File: src/rtl/timer_cmp_scheduler.sv
// timer_cmp_scheduler
// Holds NR_CORES 64-bit mtimecmp registers and time-multiplexes a single
// 64-bit unsigned >= comparator across them. Each mtime tick or accepted
// mtimecmp write starts a sweep of the cores, one core per cycle. The
// per-core interrupt lines are registered from the sweep results.
// If an event arrives mid-sweep, it is remembered, and a new sweep starts
// once the current one completes.
//
// Optional feature: define TIMER_CMP_READBACK_EN to enable the mtimecmp
// readback mux on rd_data_o. Without it, rd_data_o is tied to zero.
module timer_cmp_scheduler #(
  parameter int NR_CORES = 2,
  parameter int IDX_W    = $clog2(NR_CORES)
) (
  input  logic                HCLK,
  input  logic                HRESET,
  input  logic [63:0]         time_i,
  input  logic                tick_i,
  input  logic                wr_valid_i,
  output logic                wr_ready_o,
  input  logic [IDX_W-1:0]    wr_core_i,
  input  logic                wr_hi_i,
  input  logic [31:0]         wr_data_i,
  input  logic [IDX_W-1:0]    rd_core_i,
  input  logic                rd_hi_i,
  output logic [31:0]         rd_data_o,
  output logic [NR_CORES-1:0] timer_irq_o,
  output logic                busy_o
);

  typedef enum logic {
    ST_IDLE = 1'b0,
    ST_SCAN = 1'b1
  } state_t;

  localparam logic [IDX_W-1:0] LAST_IDX = IDX_W'(NR_CORES - 1);

  state_t                r_state;
  state_t                w_state_nxt;
  logic [IDX_W-1:0]      r_idx;
  logic [IDX_W-1:0]      w_idx_nxt;
  logic                  r_pending;
  logic                  w_pending_nxt;
  logic [63:0]           r_snap;
  logic [63:0]           w_snap_nxt;
  logic [63:0]           r_cmp [NR_CORES];
  logic [NR_CORES-1:0]   r_irq;

  logic                  w_wr_acc;
  logic                  w_wr_in_range;
  logic                  w_evt;
  logic [63:0]           w_cmp_sel;
  logic                  w_ge;

  // A write is stalled only when it targets the core being compared right now.
  // This keeps the comparator's operand stable for that cycle.
  assign wr_ready_o    = !((r_state == ST_SCAN) && (wr_core_i == r_idx));
  assign w_wr_acc      = wr_valid_i && wr_ready_o;
  assign w_wr_in_range = (32'(wr_core_i) < 32'(NR_CORES));
  // Out-of-range writes are accepted but do not trigger a rescan.
  assign w_evt         = tick_i || (w_wr_acc && w_wr_in_range);

  assign busy_o        = (r_state == ST_SCAN);
  assign timer_irq_o   = r_irq;

  // Select the mtimecmp of the core under scan for the shared comparator
  always_comb begin
    w_cmp_sel = '1;
    for (int c = 0; c < NR_CORES; c++) begin
      if (r_idx == IDX_W'(c)) begin
        w_cmp_sel = r_cmp[c];
      end
    end
  end

  assign w_ge = (r_snap >= w_cmp_sel);

  // Scan control registers: state, index, pending flag and time snapshot
  always_ff @(posedge HCLK) begin
    if (HRESET) begin
      r_state   <= ST_IDLE;
      r_idx     <= '0;
      r_pending <= 1'b0;
      r_snap    <= '0;
    end else begin
      r_state   <= w_state_nxt;
      r_idx     <= w_idx_nxt;
      r_pending <= w_pending_nxt;
      r_snap    <= w_snap_nxt;
    end
  end

  // Next-state logic: start, advance, reload or finish a sweep
  always_comb begin
    w_state_nxt   = r_state;
    w_idx_nxt     = r_idx;
    w_pending_nxt = r_pending;
    w_snap_nxt    = r_snap;
    case (r_state)
      ST_IDLE: begin
        // Coincident tick and write start a single sweep.
        if (w_evt || r_pending) begin
          w_snap_nxt    = time_i;
          w_idx_nxt     = '0;
          w_pending_nxt = 1'b0;
          w_state_nxt   = ST_SCAN;
        end
      end
      ST_SCAN: begin
        if (r_idx == LAST_IDX) begin
          if (r_pending) begin
            // Back-to-back sweep. An event arriving this very cycle is
            // remembered for the sweep after that one.
            w_snap_nxt    = time_i;
            w_idx_nxt     = '0;
            w_pending_nxt = w_evt;
          end else begin
            w_state_nxt   = ST_IDLE;
            w_idx_nxt     = '0;
            w_pending_nxt = w_evt;
          end
        end else begin
          w_idx_nxt = r_idx + IDX_W'(1);
          if (w_evt) begin
            w_pending_nxt = 1'b1;
          end
        end
      end
      default: begin
        w_state_nxt   = ST_IDLE;
        w_idx_nxt     = '0;
        w_pending_nxt = 1'b0;
      end
    endcase
  end

  // mtimecmp storage: the addressed 32-bit half is updated on an accepted write
  always_ff @(posedge HCLK) begin
    if (HRESET) begin
      for (int c = 0; c < NR_CORES; c++) begin
        r_cmp[c] <= '1;
      end
    end else if (w_wr_acc) begin
      for (int c = 0; c < NR_CORES; c++) begin
        if (wr_core_i == IDX_W'(c)) begin
          if (wr_hi_i) begin
            r_cmp[c][63:32] <= wr_data_i;
          end else begin
            r_cmp[c][31:0]  <= wr_data_i;
          end
        end
      end
    end
  end

  // Interrupt lines: set from the sweep result, cleared by a write to that core
  always_ff @(posedge HCLK) begin
    if (HRESET) begin
      r_irq <= '0;
    end else begin
      if (r_state == ST_SCAN) begin
        for (int c = 0; c < NR_CORES; c++) begin
          if (r_idx == IDX_W'(c)) begin
            r_irq[c] <= w_ge;
          end
        end
      end
      // A write never targets the core under scan (it is stalled), so this
      // clear and the scan update above never hit the same bit.
      if (w_wr_acc) begin
        for (int c = 0; c < NR_CORES; c++) begin
          if (wr_core_i == IDX_W'(c)) begin
            r_irq[c] <= 1'b0;
          end
        end
      end
    end
  end

`ifdef TIMER_CMP_READBACK_EN
  // Readback mux: selected half of the selected core, zero when out of range
  always_comb begin
    rd_data_o = '0;
    for (int c = 0; c < NR_CORES; c++) begin
      if (rd_core_i == IDX_W'(c)) begin
        rd_data_o = rd_hi_i ? r_cmp[c][63:32] : r_cmp[c][31:0];
      end
    end
  end
`else
  logic w_rd_unused;
  assign w_rd_unused = ^{rd_core_i, rd_hi_i};
  assign rd_data_o   = '0;
`endif

endmodule

File: config.mk
export PLATFORM = asap7
export DESIGN_NAME = timer_cmp_scheduler
export DESIGN_NICKNAME = d
export VERILOG_FILES = /design/src/rtl/timer_cmp_scheduler.sv
export SDC_FILE = /design/constraint.sdc
export NUM_CORES = 1
export LEC_CHECK = 0
export BUFFER_PORTS_ARGS = -buffer_cell BUFx4_ASAP7_75t_R
export CORE_MARGIN = 1
export CORE_UTILIZATION = 35
export CORNER = TC
export DETAILED_ROUTE_END_ITERATION = 12
export PLACE_DENSITY = 0.52
export SLEW_MARGIN = 25
export SYNTH_ARGS = -nofsm -noshare
export SYNTH_HDL_FRONTEND = slang
export SYNTH_SLANG_ARGS = --single-unit
File: constraint.sdc
# times in ps, capacitances in fF
create_clock -name HCLK -period 870 [get_ports HCLK]
set_clock_uncertainty 10 [all_clocks]
set_input_delay 87 -clock HCLK [delete_from_list [all_inputs] [get_ports HCLK]]
set_output_delay 87 -clock HCLK [all_outputs]
set_load 2 [all_outputs]
Yosys cells after proc, flatten, opt, wreduce, memory -nomap -nowiden
Memory sizes are Yosys's and may differ from the RTL's.
Index checks and enable logic that the tools add are counted.
Widths: inputs -> output; s select.

word-level totals
  flip-flop bits (word level) = 69
  memories = 1
  bits in writable memories = 128
  word-level logic and storage cells = 70
  output and inout bits = 36
  bits in latches = 0
  ROM bits = 0
  input port bits = 104

cells by class
  multipliers = 0
  mux-type cells = 45
  eq/ne operators = 5
  reductions and logical operators = 7
  $add $sub $neg = 1
  divide/modulo/power cells = 0
  shifts and indexed selects = 0
  $lt $le $gt $ge = 1
  bitwise gates (word level) = 5

memories
  name   depth  width  read ports  clocked after memory_dff  write ports  line  text
  r_cmp  2      64     2           0                         2            46    logic [63:0] r_cmp [NR_CORES];

operators by type and width
  cell                 count
  $mux 64              4
  $mux 32              4
  $pmux 64 s2          1
  $ge 64x64->1         1
  $mux 1               31
  $pmux 1 s2           3
  $mux 2               2
  $ne 2x1->1 const B   2
  $or 1x1->1           4
  $ne 3x1->1 const B   1
  $reduce_and 3->1     1
  $logic_and 1x1->1    2
  $logic_or 1x1->1     2
  $ne 2x2->1 const B   1
  $reduce_and 2->1     1
  $add 1x1->1 const B  1
  $eq 1x1->1           1
  $logic_not 1->1      1
  $not 1->1            1

Logic depth before layout (Yosys ltp)
Gate-level depths: netlist of the first run.

  depth in word-level cells = 8
  mapped depth = 12
  mapped depth without buffers = 9

Least setup slack after synthesis of the first run
No wires, ideal clock.

  kind = reg-to-reg
  start point = register r_idx
  end point = register r_irq[0] (netlist: timer_irq_o[0])
  path slack = 505.0 ps
  arrival time = 337.5 ps
  library setup time = 17.5 ps
  period minus slack after synthesis = 365.0 ps
  data required time = 842.5 ps
  path buffers = 2
  stages on the path, launching flop included = 12
  cell sequence = DFFHQNx1 > BUFx6f > BUFx3 > AND2x2 > AOI21x1 > XNOR2x2 > OR5x1 > OR3x1 > AO21x1 > AOI21x1 > OA21x2 > OA21x2

between the ends
  longest elaborated chain between the ends = 6
  elaborated cells between the ends (all ways) = 10
  those cells by class = 1 x order compare; 1 x eq/ne; 5 x mux; 3 x reduce/logical

RTL lines
  item                             line  text
  from (decl)                      40    logic [IDX_W-1:0] r_idx;
  from (signal assigned)           87    r_idx <= w_idx_nxt;
  $mux 64                          70    if (r_idx == IDX_W'(c)) begin
  $ge 64x64->1                     76    assign w_ge = (r_snap >= w_cmp_sel);
  $mux 1                           163   if (r_idx == IDX_W'(c)) begin
  $mux 2                           161   if (r_state == ST_SCAN) begin
  $mux 1                           172   if (wr_core_i == IDX_W'(c)) begin
  $mux 2 *                         170   if (w_wr_acc) begin
  to (signal, indexed assignment)  164   r_irq[c] <= w_ge;
  to (decl)                        47    logic [NR_CORES-1:0] r_irq;

Mark *: on every way between the ends. The rest lies on a longest branch, timed or not.
A chain may end at the register's enable or synchronous reset.

==> metrics.yaml, run 1 <==
placement:
  place_congestion: 0.540
  placedInstanceArea_um2: 157
  dp_cells: 1367
  place_worst_setup_slack_ps: 347
  dp.final_hpwl_um: 2240
  place.port_buffers: 105
power:
  power_leakage_uw: 0.155
  power.density_nw_per_um2: 4350
  p_total_uw: 716
  peakVddDrop_uv: 1480
layout:
  area_growth_pct: 12.1
  drive_gt1_share_pct: 39.1
  final-instance-count-excl-fill: 1400
  final_area_um2: 165
  n_antenna_cell: 0
  layout.nets: 1341
sta:
  grt_setup_unrepaired: "no"
  worst_pin_slew_ps: 173
  period_share_pct: 60.8
  maxClockFrequency_mhz: 1890
  final.setup.worst_slack_ps: 341
  finalHoldViolCount: 0
  finalCriticalPeriod_ps: 529
  setup_viol_count_final: 0
  slew_headroom_pct: 45.8
  finalMaxSlewViolations: 0
  setup_total_negative_slack_ps: 0
floorplan:
  die-height_um: 22.5
  row_count: 75
  chip_width_um: 22.5
  fp.coreArea_um2: 413
  num_io_pins: 140
  die-area_um2: 506
  initial_utilization_pct: 35.5
clock_network:
  worst_skew_pair.late_latency_ps: 90
  post_cts_hold_buffer_count: 0
  maximum_clock_path_buffer_count: 2
  cts_inserted_buffers: 17
  clk_transition_reported_paths_ps: 19
  clock_tree.root_cell: "BUFx4_ASAP7_75t_R"
  cts.sink_count: 197
  ctsHtreeMaxLevel: 4
  cts-resized-gates: 0
  cts_post_setup_buffers_inserted: 0
  tritoncts: "built"
worst_setup_path:
  ff2ff_setup_slack_ps: 341
  timing.critical_path.fanout_max: 55
  crit_type: "flop to flop"
  worst_r2r_endpoint: "r_cmp[1][8]"
  endpoint_kind: "flop"
  r2r-start: "r_idx"
  required_ps: 929
  worstRegToRegCells: 9
  critical_path.startpoint_type: "flop"
  worst-endpoint-arrival_ps: 588
synth:
  synth.distinct_cells: 37
  sequential_area_share_after_synthesis_pct: 39.1
  ys_warn_count: 1
  synth.cell_area_um2: 147
  synthesis.area_per_instance_um2: 0.126
  number_of_instances_in_the_synthesized_netlist: 1170
  ys_ff_latch: 197
routing:
  drtIter0Drc: 203
  num_vias: 10074
  detail_route.first_pass.iterations: 4
  drt_drc_violations_left: 0
  drt-wirelength-per-cell_um: 2.38
  viasPerCell: 7.20
  antenna_left: 0
  postRouteWirelength_um: 3330
global_routing:
  global_route_usage_sum_pct: 8.05
  gr-total-overflow: 0
  grt_pass1_wl_um: 5070
  largest_net_degree_at_the_start_of_global_routing: 95
  number_of_global_route_vias_before_repair: 9342
run_status:
  outcome: "finished clean"
worst_hold_path:
  min_path_type: "primary input to flop"
  timing.hold.worst.start: "wr_data_i[24]"
  timing.hold.worst_endpoint: "r_cmp[1][24]"
  timing.hold.worst_path_depth: 3
flow_run:
  timing.max_cap.violations: 0
metrics by stage:
| step | util [%] | hold WS, ps |
|---|---|---|
| floorplan | - | 42.0 |
| global placement | 37.8 | 43.2 |
| detailed placement | 38.0 | 43.4 |
| CTS | 39.7 | 9.70 |
| global route | 39.8 | 7.45 |
| finish | 39.8 | 15.8 |
worst max-delay path: stages (launching register included):
cell and delay (ps):
DFFHQNx2_ASAP7_75t_R 60, BUFx3_ASAP7_75t_R 53, BUFx3_ASAP7_75t_R 93, XOR2x2_ASAP7_75t_R 46
NAND2x1_ASAP7_75t_R 14, AND2x2_ASAP7_75t_R 31, AO21x1_ASAP7_75t_R 38, OAI21x1_ASAP7_75t_R 36
BUFx3_ASAP7_75t_R 64, AOI22x1_ASAP7_75t_R 29
per-layer routing:
metal  track usage (%)  wire length (µm)  vias up
M5                2.07                96        0
M7                   0                 0        -
M2                19.6              1460     5517
M6                   0                 0        0
M1                   -                 -     3968
M4                2.54               240       96
M3                15.2              1530      493
registers in the layout, indices dropped and copies added (netlist names):
name	cells
r_cmp	128
busy_o	1
r_idx	1
r_snap	64
r_pending	1
timer_irq_o	2
cells in the mapped netlist (all sizes together):
cell	number	area share, %
DFFHQN	197	39
INV	170	5.1
OA21	131	9.1
OR3	108	6.4
BUF	104	5.6
NAND2	100	6.0
OA211	67	5.3
AND2	61	3.8
AO21	42	2.5
XNOR2	37	4.1
AOI22	34	3.4
AOI21	25	2.0
MAJ	17	1.5
OR4	13	0.90
NOR2	11	0.66
OA22	9	0.89
OAI21	8	0.64
OR2	8	0.48
OR5	5	0.40
XOR2	5	0.55
AO221	3	0.30
AO22	3	0.27
NOR3	3	0.33
OAI22	3	0.30
AND4	2	0.14
AO211	1	0.16
AO32	1	0.079
NAND3	1	0.11
TIELO	1	0.030
area by class of cell:
type	instances	area [µm²]
multi-input cells	698	73.8
inverters	170	7.46
flip-flops and latches	197	57.5
clock inverters	8	0.700
tie cells	32	1.40
clock buffers	24	6.43
fillers	2090	249
well taps	150	4.37
repair buffers	121	13.1
where the power goes:
group,total (µW),switching [µW],internal [µW]
Combinational,133,66.4,66.9
Sequential,311,15.3,296
Clock,271,106,165
Total,716,188,527
placed cells by master (no fill, tap or decap), drive strengths merged, types with 13 or more instances in the layout:
| cell type | synthesis | final |
|---|---|---|
| DFFHQN | 197 | 197 |
| AND2 | 61 | 61 |
| OR3 | 108 | 108 |
| INV | 170 | 178 |
| OA211 | 67 | 67 |
| AOI22 | 34 | 34 |
| AOI21 | 25 | 25 |
| AO21 | 42 | 42 |
| TIELO | 1 | 32 |
| XNOR2 | 37 | 37 |
| BUF | 104 | 145 |
| OR4 | 13 | 13 |
| NAND2 | 100 | 100 |
| MAJ | 17 | 17 |
| OA21 | 131 | 131 |
kinds of logic after synthesis:
kind of cell,after synthesis,share of synthesized area (%)
other cells,1,0.0298
buf+inv,274,10.7
xor+xnor,42,4.62
flops,197,39.1
compound gates,327,24.9
simple gates,312,19.1
fa+ha+maj,17,1.52
how the worst max path moves through the flow:
| stage | start | endpoint | slack [ps] |
|---|---|---|---|
| after floorplan | r_idx | timer_irq_o[0] | 505 |
| after global placement | r_idx | r_cmp[0][19] | 326 |
| after detailed placement | r_idx | r_cmp[0][36] | 347 |
| after CTS | r_idx | r_cmp[1][18] | 340 |
| after global routing | r_idx | r_cmp[1][21] | 314 |
| final | r_idx | r_cmp[1][8] | 341 |
Note: power is estimated with default switching activity, not from simulation.
==> run 2, diff against run 1 <==
--- a/config.mk
+++ b/config.mk
@@ -5,12 +5,13 @@
 export SDC_FILE = /design/constraint.sdc
 export NUM_CORES = 1
 export LEC_CHECK = 0
+export ABC_AREA = 1
 export BUFFER_PORTS_ARGS = -buffer_cell BUFx4_ASAP7_75t_R
 export CORE_MARGIN = 1
 export CORE_UTILIZATION = 35
 export CORNER = TC
 export DETAILED_ROUTE_END_ITERATION = 12
-export PLACE_DENSITY = 0.52
+export PLACE_DENSITY = 0.54
 export SLEW_MARGIN = 25
 export SYNTH_ARGS = -nofsm -noshare
 export SYNTH_HDL_FRONTEND = slang
==> constraint.sdc (replaced) <==
# times in ps, capacitances in fF
create_clock -name HCLK -period 455 [get_ports HCLK]
set_clock_uncertainty 10 [all_clocks]
set_input_delay 45.5 -clock HCLK [delete_from_list [all_inputs] [get_ports HCLK]]
set_output_delay 45.5 -clock HCLK [all_outputs]
set_load 2 [all_outputs]
==> metrics.yaml, run 2 <==
run_status:
  outcome: "finished clean"
worst_setup_path:
  crit_type: "flop to flop"
  worstPathBufferInverterCount: 4
  path_cells: "INVx3 -> BUFx6f -> NOR2x1 -> INVx1 -> AND2x4 -> BUFx3 -> OA21x2"
  worst_r2r_endpoint: "r_snap[14]"
  crit_path_largest_cell_delay_ps: 95
  critical_path.startpoint_type: "flop"
  ff2ff_setup_slack_ps: 30
  worst-endpoint-arrival_ps: 478
  timing.critical_path.fanout_max: 60
  crit_family: "buffers and inverters"
  r2r-start: "r_idx"
  worstRegToRegCells: 7
  endpoint_kind: "flop"
  required_ps: 508
  worst_path_max_delay_cell: "DFFHQNx3_ASAP7_75t_R"
placement:
  place.port_buffers: 105
  place_congestion: 0.549
  dp.final_hpwl_um: 2490
  placedInstanceArea_um2: 175
  dp_cells: 1557
  place_worst_setup_slack_ps: 26.7
layout:
  num-fill-cells: 2397
  multi_input_comb_area_um2: 90.6
  commonest_cells_after_routing_fill_and_taps_aside: "DFFHQNx1_ASAP7_75t_R, OAI21x1_ASAP7_75t_R, NOR2x1_ASAP7_75t_R, INVx1_ASAP7_75t_R, OA21x2_ASAP7_75t_R"
  drive_gt1_share_pct: 31.6
  n_antenna_cell: 0
  final-instance-count-excl-fill: 1691
  area_growth_pct: 16.0
  regMostFlops: "r_cmp"
  ff_latch_area_um2: 57.5
  layout.nets: 1624
  layout_commonest_cell: "DFFHQNx1_ASAP7_75t_R"
  largest_reg_flops: 128
  final_area_um2: 190
worst_hold_path:
  timing.hold.worst_endpoint: "r_cmp[1][22]"
  min_path_type: "primary input to flop"
  timing.hold.worst.start: "wr_data_i[22]"
  timing.hold.worst_path_depth: 4
synth:
  postSynth.asyncResetShare_pct: 0
  synth_adder_area_share_pct: 0
  ys_ff_latch: 197
  yosys.area_share.simple_pct: 19.1
  synth_comb_area_leader: "compound AO/OA/AOI/OAI gates"
  synth_most_common_cell: "DFFHQNx1_ASAP7_75t_R"
  dominantRegCellSynth: "DFFHQNx1_ASAP7_75t_R"
  netlist.area_leader.share_pct: 35.1
  synth.area.top_cells: "DFFHQNx1_ASAP7_75t_R, OAI21x1_ASAP7_75t_R, NOR2x1_ASAP7_75t_R, OA21x2_ASAP7_75t_R, AO21x1_ASAP7_75t_R"
  netlist_top_cells_count: "DFFHQNx1_ASAP7_75t_R, OAI21x1_ASAP7_75t_R, NOR2x1_ASAP7_75t_R"
  synth.distinct_cells: 31
  ys_warn_count: 1
  number_of_instances_in_the_synthesized_netlist: 1348
  synth_compound_gate_area_share_pct: 35.3
  synth_xor_area_share_pct: 0.882
  sequential_area_share_after_synthesis_pct: 35.1
  synth.largest_area_cell: "DFFHQNx1_ASAP7_75t_R"
  synthesis.area_per_instance_um2: 0.121
  synth.cell_area_um2: 164
clock_network:
  worst_skew_pair.late_latency_ps: 88
  cts_post_setup_buffers_inserted: 0
  clk_transition_reported_paths_ps: 15
  cts.sink_count: 197
  ctsHtreeMaxLevel: 4
  tritoncts: "built"
  maximum_clock_path_buffer_count: 2
  cts_inserted_buffers: 17
  clock_tree.root_cell: "BUFx8_ASAP7_75t_R"
floorplan:
  fp.coreArea_um2: 461
  die-height_um: 23.6
  die-area_um2: 558
  initial_utilization_pct: 35.5
  num_io_pins: 140
  chip_width_um: 23.6
  row_count: 79
routing:
  detail_route.first_pass.iterations: 4
  postRouteWirelength_um: 3590
  drt-wirelength-per-cell_um: 2.12
  drtIter0Drc: 135
  antenna_left: 0
  num_vias: 11335
  viasPerCell: 6.70
  drt_drc_violations_left: 0
power:
  power.density_nw_per_um2: 8530
  cellInternalPower_uw: 1100
  share_comb_of_total_power_pct: 27.6
  power.share.switching_pct: 32.0
  peakVddDrop_uv: 3320
  p_seq_share_pct: 39.3
  net-switching-power_uw: 518
  clock_power_share_pct: 33.0
  power_leakage_uw: 0.158
global_routing:
  largest_net_degree_at_the_start_of_global_routing: 69
  grt_pass1_wl_um: 5590
  global_route_usage_sum_pct: 8.04
  number_of_global_route_vias_before_repair: 10920
  gr-total-overflow: 0
sta:
  final.setup.worst_slack_ps: 29.5
  slew_headroom_pct: 41.4
  period_share_pct: 93.5
  grt_setup_unrepaired: "no"
  worst_pin_slew_ps: 188
  finalHoldViolCount: 0
  maxClockFrequency_mhz: 2350
  finalCriticalPeriod_ps: 425
  setup_viol_count_final: 0
  setup_total_negative_slack_ps: 0
  finalMaxSlewViolations: 0
flow_run:
  timing.max_cap.violations: 0
-- run 2: changes by cell type in the layout (fill, tap and decap cells not counted), sizes merged, moves of 17 or more --
cell,before,now
OR3,108,1
NOR2,11,156
MAJ,17,0
AOI21,25,66
OAI21,8,195
OA211,67,1
INV,178,160
AO21,42,109
XNOR2,37,2
BUF,145,260
-- run 2: cells by family after synthesis --
group,count (synthesis)
AOI/OAI and AO/OA,530
buffers and inverters,268
and+or+nand+nor,343
xor gates and xnor gates,9
other,1
DFF,197
-- run 2: stage by stage --
step | hold slack (ps) | utilization [%] | total power, µW
floorplan | 38.9 | - | 1030
global placement | 40.3 | 37.9 | 1090
detailed placement | 40.7 | 37.9 | 1090
CTS | 0.273 | 41.1 | 1630
global route | 0.0454 | 41.2 | 1680
finish | 3.35 | 41.2 | 1620
-- run 2: power groups by stage --
stage	Combinational [µW]	Sequential, µW	Clock [µW]
2_1_floorplan	384	646	0
3_3_place_gp	434	652	0
3_5_place_dp	437	652	0
4_1_cts	452	638	542
5_1_grt	475	641	559
6_report	448	638	535
-- run 2: area by class of cell --
| class | count | area share, % |
|---|---|---|
| Clock inverter | 6 | 0.538 |
| Inverter | 156 | 3.65 |
| Multi-Input combinational cell | 882 | 47.7 |
| Clock buffer | 26 | 3.56 |
| Sequential cell | 197 | 30.3 |
| Tie cell | 32 | 0.737 |
| Tap cell | 158 | 2.43 |
| Timing Repair Buffer | 234 | 11.1 |
-- run 2: worst min-delay path, delay by kind of cell --
kind            cells  cell delay [ps]
compound gates      1               13
buf+inv             3               55
-- run 2: worst max-delay path by stage --
stage / from / endpoint / slack, ps / cells past startpoint
6_report: r_idx / r_snap[14] / 30 / 7
5_1_grt: r_idx / r_snap[12] / 9 / 7
4_1_cts: r_idx / r_snap[14] / 24 / 7
3_5_place_dp: r_idx / r_snap[15] / 27 / 7
3_3_place_gp: r_idx / r_snap[18] / 29 / 7
2_1_floorplan: busy_o / r_snap[17] / 123 / 11
-- run 2: layer usage --
metal  routed length [µm]  track usage (%)  part of all wire, %
M7                      0                0                    0
M6                      0                0                    0
M5                    133             2.59                  3.7
M4                    191             2.22                  5.3
M3                   1720             15.9                   48
M2                   1540             18.5                   43
-- run 2: what timing repair did --
item	4_1_cts	5_1_grt
resized for setup	0	0
hold buffers	98	4
endpoints found under the setup margin	0	0
endpoints found under the hold margin	93	4
==> run 3, diff against run 2 <==
--- a/config.mk
+++ b/config.mk
@@ -7,11 +7,12 @@
 export LEC_CHECK = 0
 export ABC_AREA = 1
 export BUFFER_PORTS_ARGS = -buffer_cell BUFx4_ASAP7_75t_R
+export CAP_MARGIN = 30
 export CORE_MARGIN = 1
 export CORE_UTILIZATION = 35
 export CORNER = TC
 export DETAILED_ROUTE_END_ITERATION = 12
-export PLACE_DENSITY = 0.54
+export PLACE_DENSITY = 0.52
 export SLEW_MARGIN = 25
 export SYNTH_ARGS = -nofsm -noshare
 export SYNTH_HDL_FRONTEND = slang
==> constraint.sdc (replaced) <==
# times in ps, capacitances in fF
create_clock -name HCLK -period 525 [get_ports HCLK]
set_clock_uncertainty 10 [all_clocks]
set_input_delay 52.5 -clock HCLK [delete_from_list [all_inputs] [get_ports HCLK]]
set_output_delay 52.5 -clock HCLK [all_outputs]
set_load 2 [all_outputs]
==> metrics.yaml, run 3 (synthesis results as in run 2) <==
floorplan:
  num_io_pins: 140
  fp.coreArea_um2: 461
  row_count: 79
  initial_utilization_pct: 35.5
  die-height_um: 23.6
  die-area_um2: 558
  chip_width_um: 23.6
routing:
  antenna_left: 0
  drtIter0Drc: 135
  drt-wirelength-per-cell_um: 2.20
  drt_drc_violations_left: 0
  detail_route.first_pass.iterations: 4
  viasPerCell: 6.75
  num_vias: 10894
  postRouteWirelength_um: 3560
sta:
  finalCriticalPeriod_ps: 418
  setup_viol_count_final: 0
  slew_headroom_pct: 30.1
  period_share_pct: 79.6
  grt_setup_unrepaired: "no"
  maxClockFrequency_mhz: 2390
  finalMaxSlewViolations: 0
  finalHoldViolCount: 0
  setup_total_negative_slack_ps: 0
  worst_pin_slew_ps: 224
  final.setup.worst_slack_ps: 107
clock_network:
  maximum_clock_path_buffer_count: 2
  tritoncts: "built"
  ctsHtreeMaxLevel: 4
  cts.sink_count: 197
  clock_tree.root_cell: "BUFx8_ASAP7_75t_R"
  worst_skew_pair.late_latency_ps: 82
  cts_inserted_buffers: 17
  cts_post_setup_buffers_inserted: 0
  clk_transition_reported_paths_ps: 14
layout:
  area_growth_pct: 12.1
  drive_gt1_share_pct: 28.0
  layout.nets: 1546
  largest_reg_flops: 128
  final-instance-count-excl-fill: 1613
  commonest_cells_after_routing_fill_and_taps_aside: "DFFHQNx1_ASAP7_75t_R, OAI21x1_ASAP7_75t_R, NOR2x1_ASAP7_75t_R, INVx1_ASAP7_75t_R, OA21x2_ASAP7_75t_R"
  n_antenna_cell: 0
  final_core_utilization_pct: 39.8
  num-fill-cells: 2379
  layout_commonest_cell: "DFFHQNx1_ASAP7_75t_R"
  regMostFlops: "r_cmp"
  ff_latch_area_um2: 57.5
  multi_input_comb_area_um2: 90.6
  final_area_um2: 184
worst_setup_path:
  worst-endpoint-arrival_ps: 473
  required_ps: 580
  endpoint_kind: "flop"
  crit_type: "flop to flop"
  timing.critical_path.fanout_max: 73
  critical_path.startpoint_type: "flop"
flow_run:
  timing.max_cap.violations: 0
global_routing:
  grt_util_m2_pct: 17.5
  gr-total-overflow: 0
  global_route.usage.m4_pct: 2.68
  grt_pass1_wl_um: 5530
  grt-busiest-layer: "M2"
  globalRoutem3Util_pct: 16.4
  global_route_usage_sum_pct: 7.95
  number_of_global_route_vias_before_repair: 10723
  largest_net_degree_at_the_start_of_global_routing: 75
power:
  clock_power_share_pct: 34.2
  net-switching-power_uw: 446
  power.share.switching_pct: 31.6
  power.density_nw_per_um2: 7690
  peakVddDrop_uv: 3450
  p_seq_share_pct: 39.1
  share_comb_of_total_power_pct: 26.7
  power_leakage_uw: 0.151
  cellInternalPower_uw: 965
placement:
  dp_cells: 1544
  place_congestion: 0.535
  place.port_buffers: 105
  place_worst_setup_slack_ps: 105
  placedInstanceArea_um2: 173
  dp.final_hpwl_um: 2390
worst_hold_path:
  min_path_type: "primary input to flop"
run_status:
  outcome: "finished clean"
## run 3: final timing paths
check	cells after the start	start	slack (ps)	to
worst max register to register	7	r_idx	107	r_snap[14]
worst max-delay path	7	r_idx	107	r_snap[14]
worst min-delay path	3	wr_data_i[31]	4	r_cmp[1][31]
worst min register to register	1	r_cmp[1][33]	40	r_cmp[1][33]
## run 3: stage by stage
step	power, µW	hold WS (ps)
after floorplan	893	38.9
after global placement	937	40.0
after detailed placement	940	40.5
after CTS	1420	0.0530
after global routing	1460	0.116
final	1410	4.32
## run 3: power by group through the flow
stage	combinational (µW)	clock (µW)	sequential [µW]
6_report	376	483	552
5_1_grt	400	505	554
4_1_cts	380	490	552
3_5_place_dp	375	0	565
3_3_place_gp	372	0	565
2_1_floorplan	333	0	560
## run 3: repair_timing
item | in CTS | in global routing
hold buffers | 30 | 7
gates resized for setup | 0 | 0
hold endpoints to repair | 30 | 7
## run 3: layout make-up
type | instances | area share (%)
clock buffers | 26 | 3.91
inverters | 156 | 3.77
tie cells | 32 | 0.763
clock inverters | 6 | 0.318
repair buffers | 156 | 8.07
multi-input cells | 882 | 49.3
flip-flops and latches | 197 | 31.3
well taps | 158 | 2.51
## run 3: critical path: stages (launching register included)
cell and delay [ps]:
DFFHQNx3_ASAP7_75t_R 85, INVx3_ASAP7_75t_R 15, BUFx10_ASAP7_75t_R 48, NOR2x1_ASAP7_75t_R 35, INVx1_ASAP7_75t_R 28, AND2x4_ASAP7_75t_R 25, BUFx3_ASAP7_75t_R 85, OA21x2_ASAP7_75t_R 47
## run 3: routing by layer
metal	share of wire (%)	wire, µm	vias to the layer above
M4	4.8	172	103
M2	43	1520	5943
M7	0	0	-
M6	0	0	0
M1	-	-	4533
M5	3.3	118	0
M3	49	1750	315
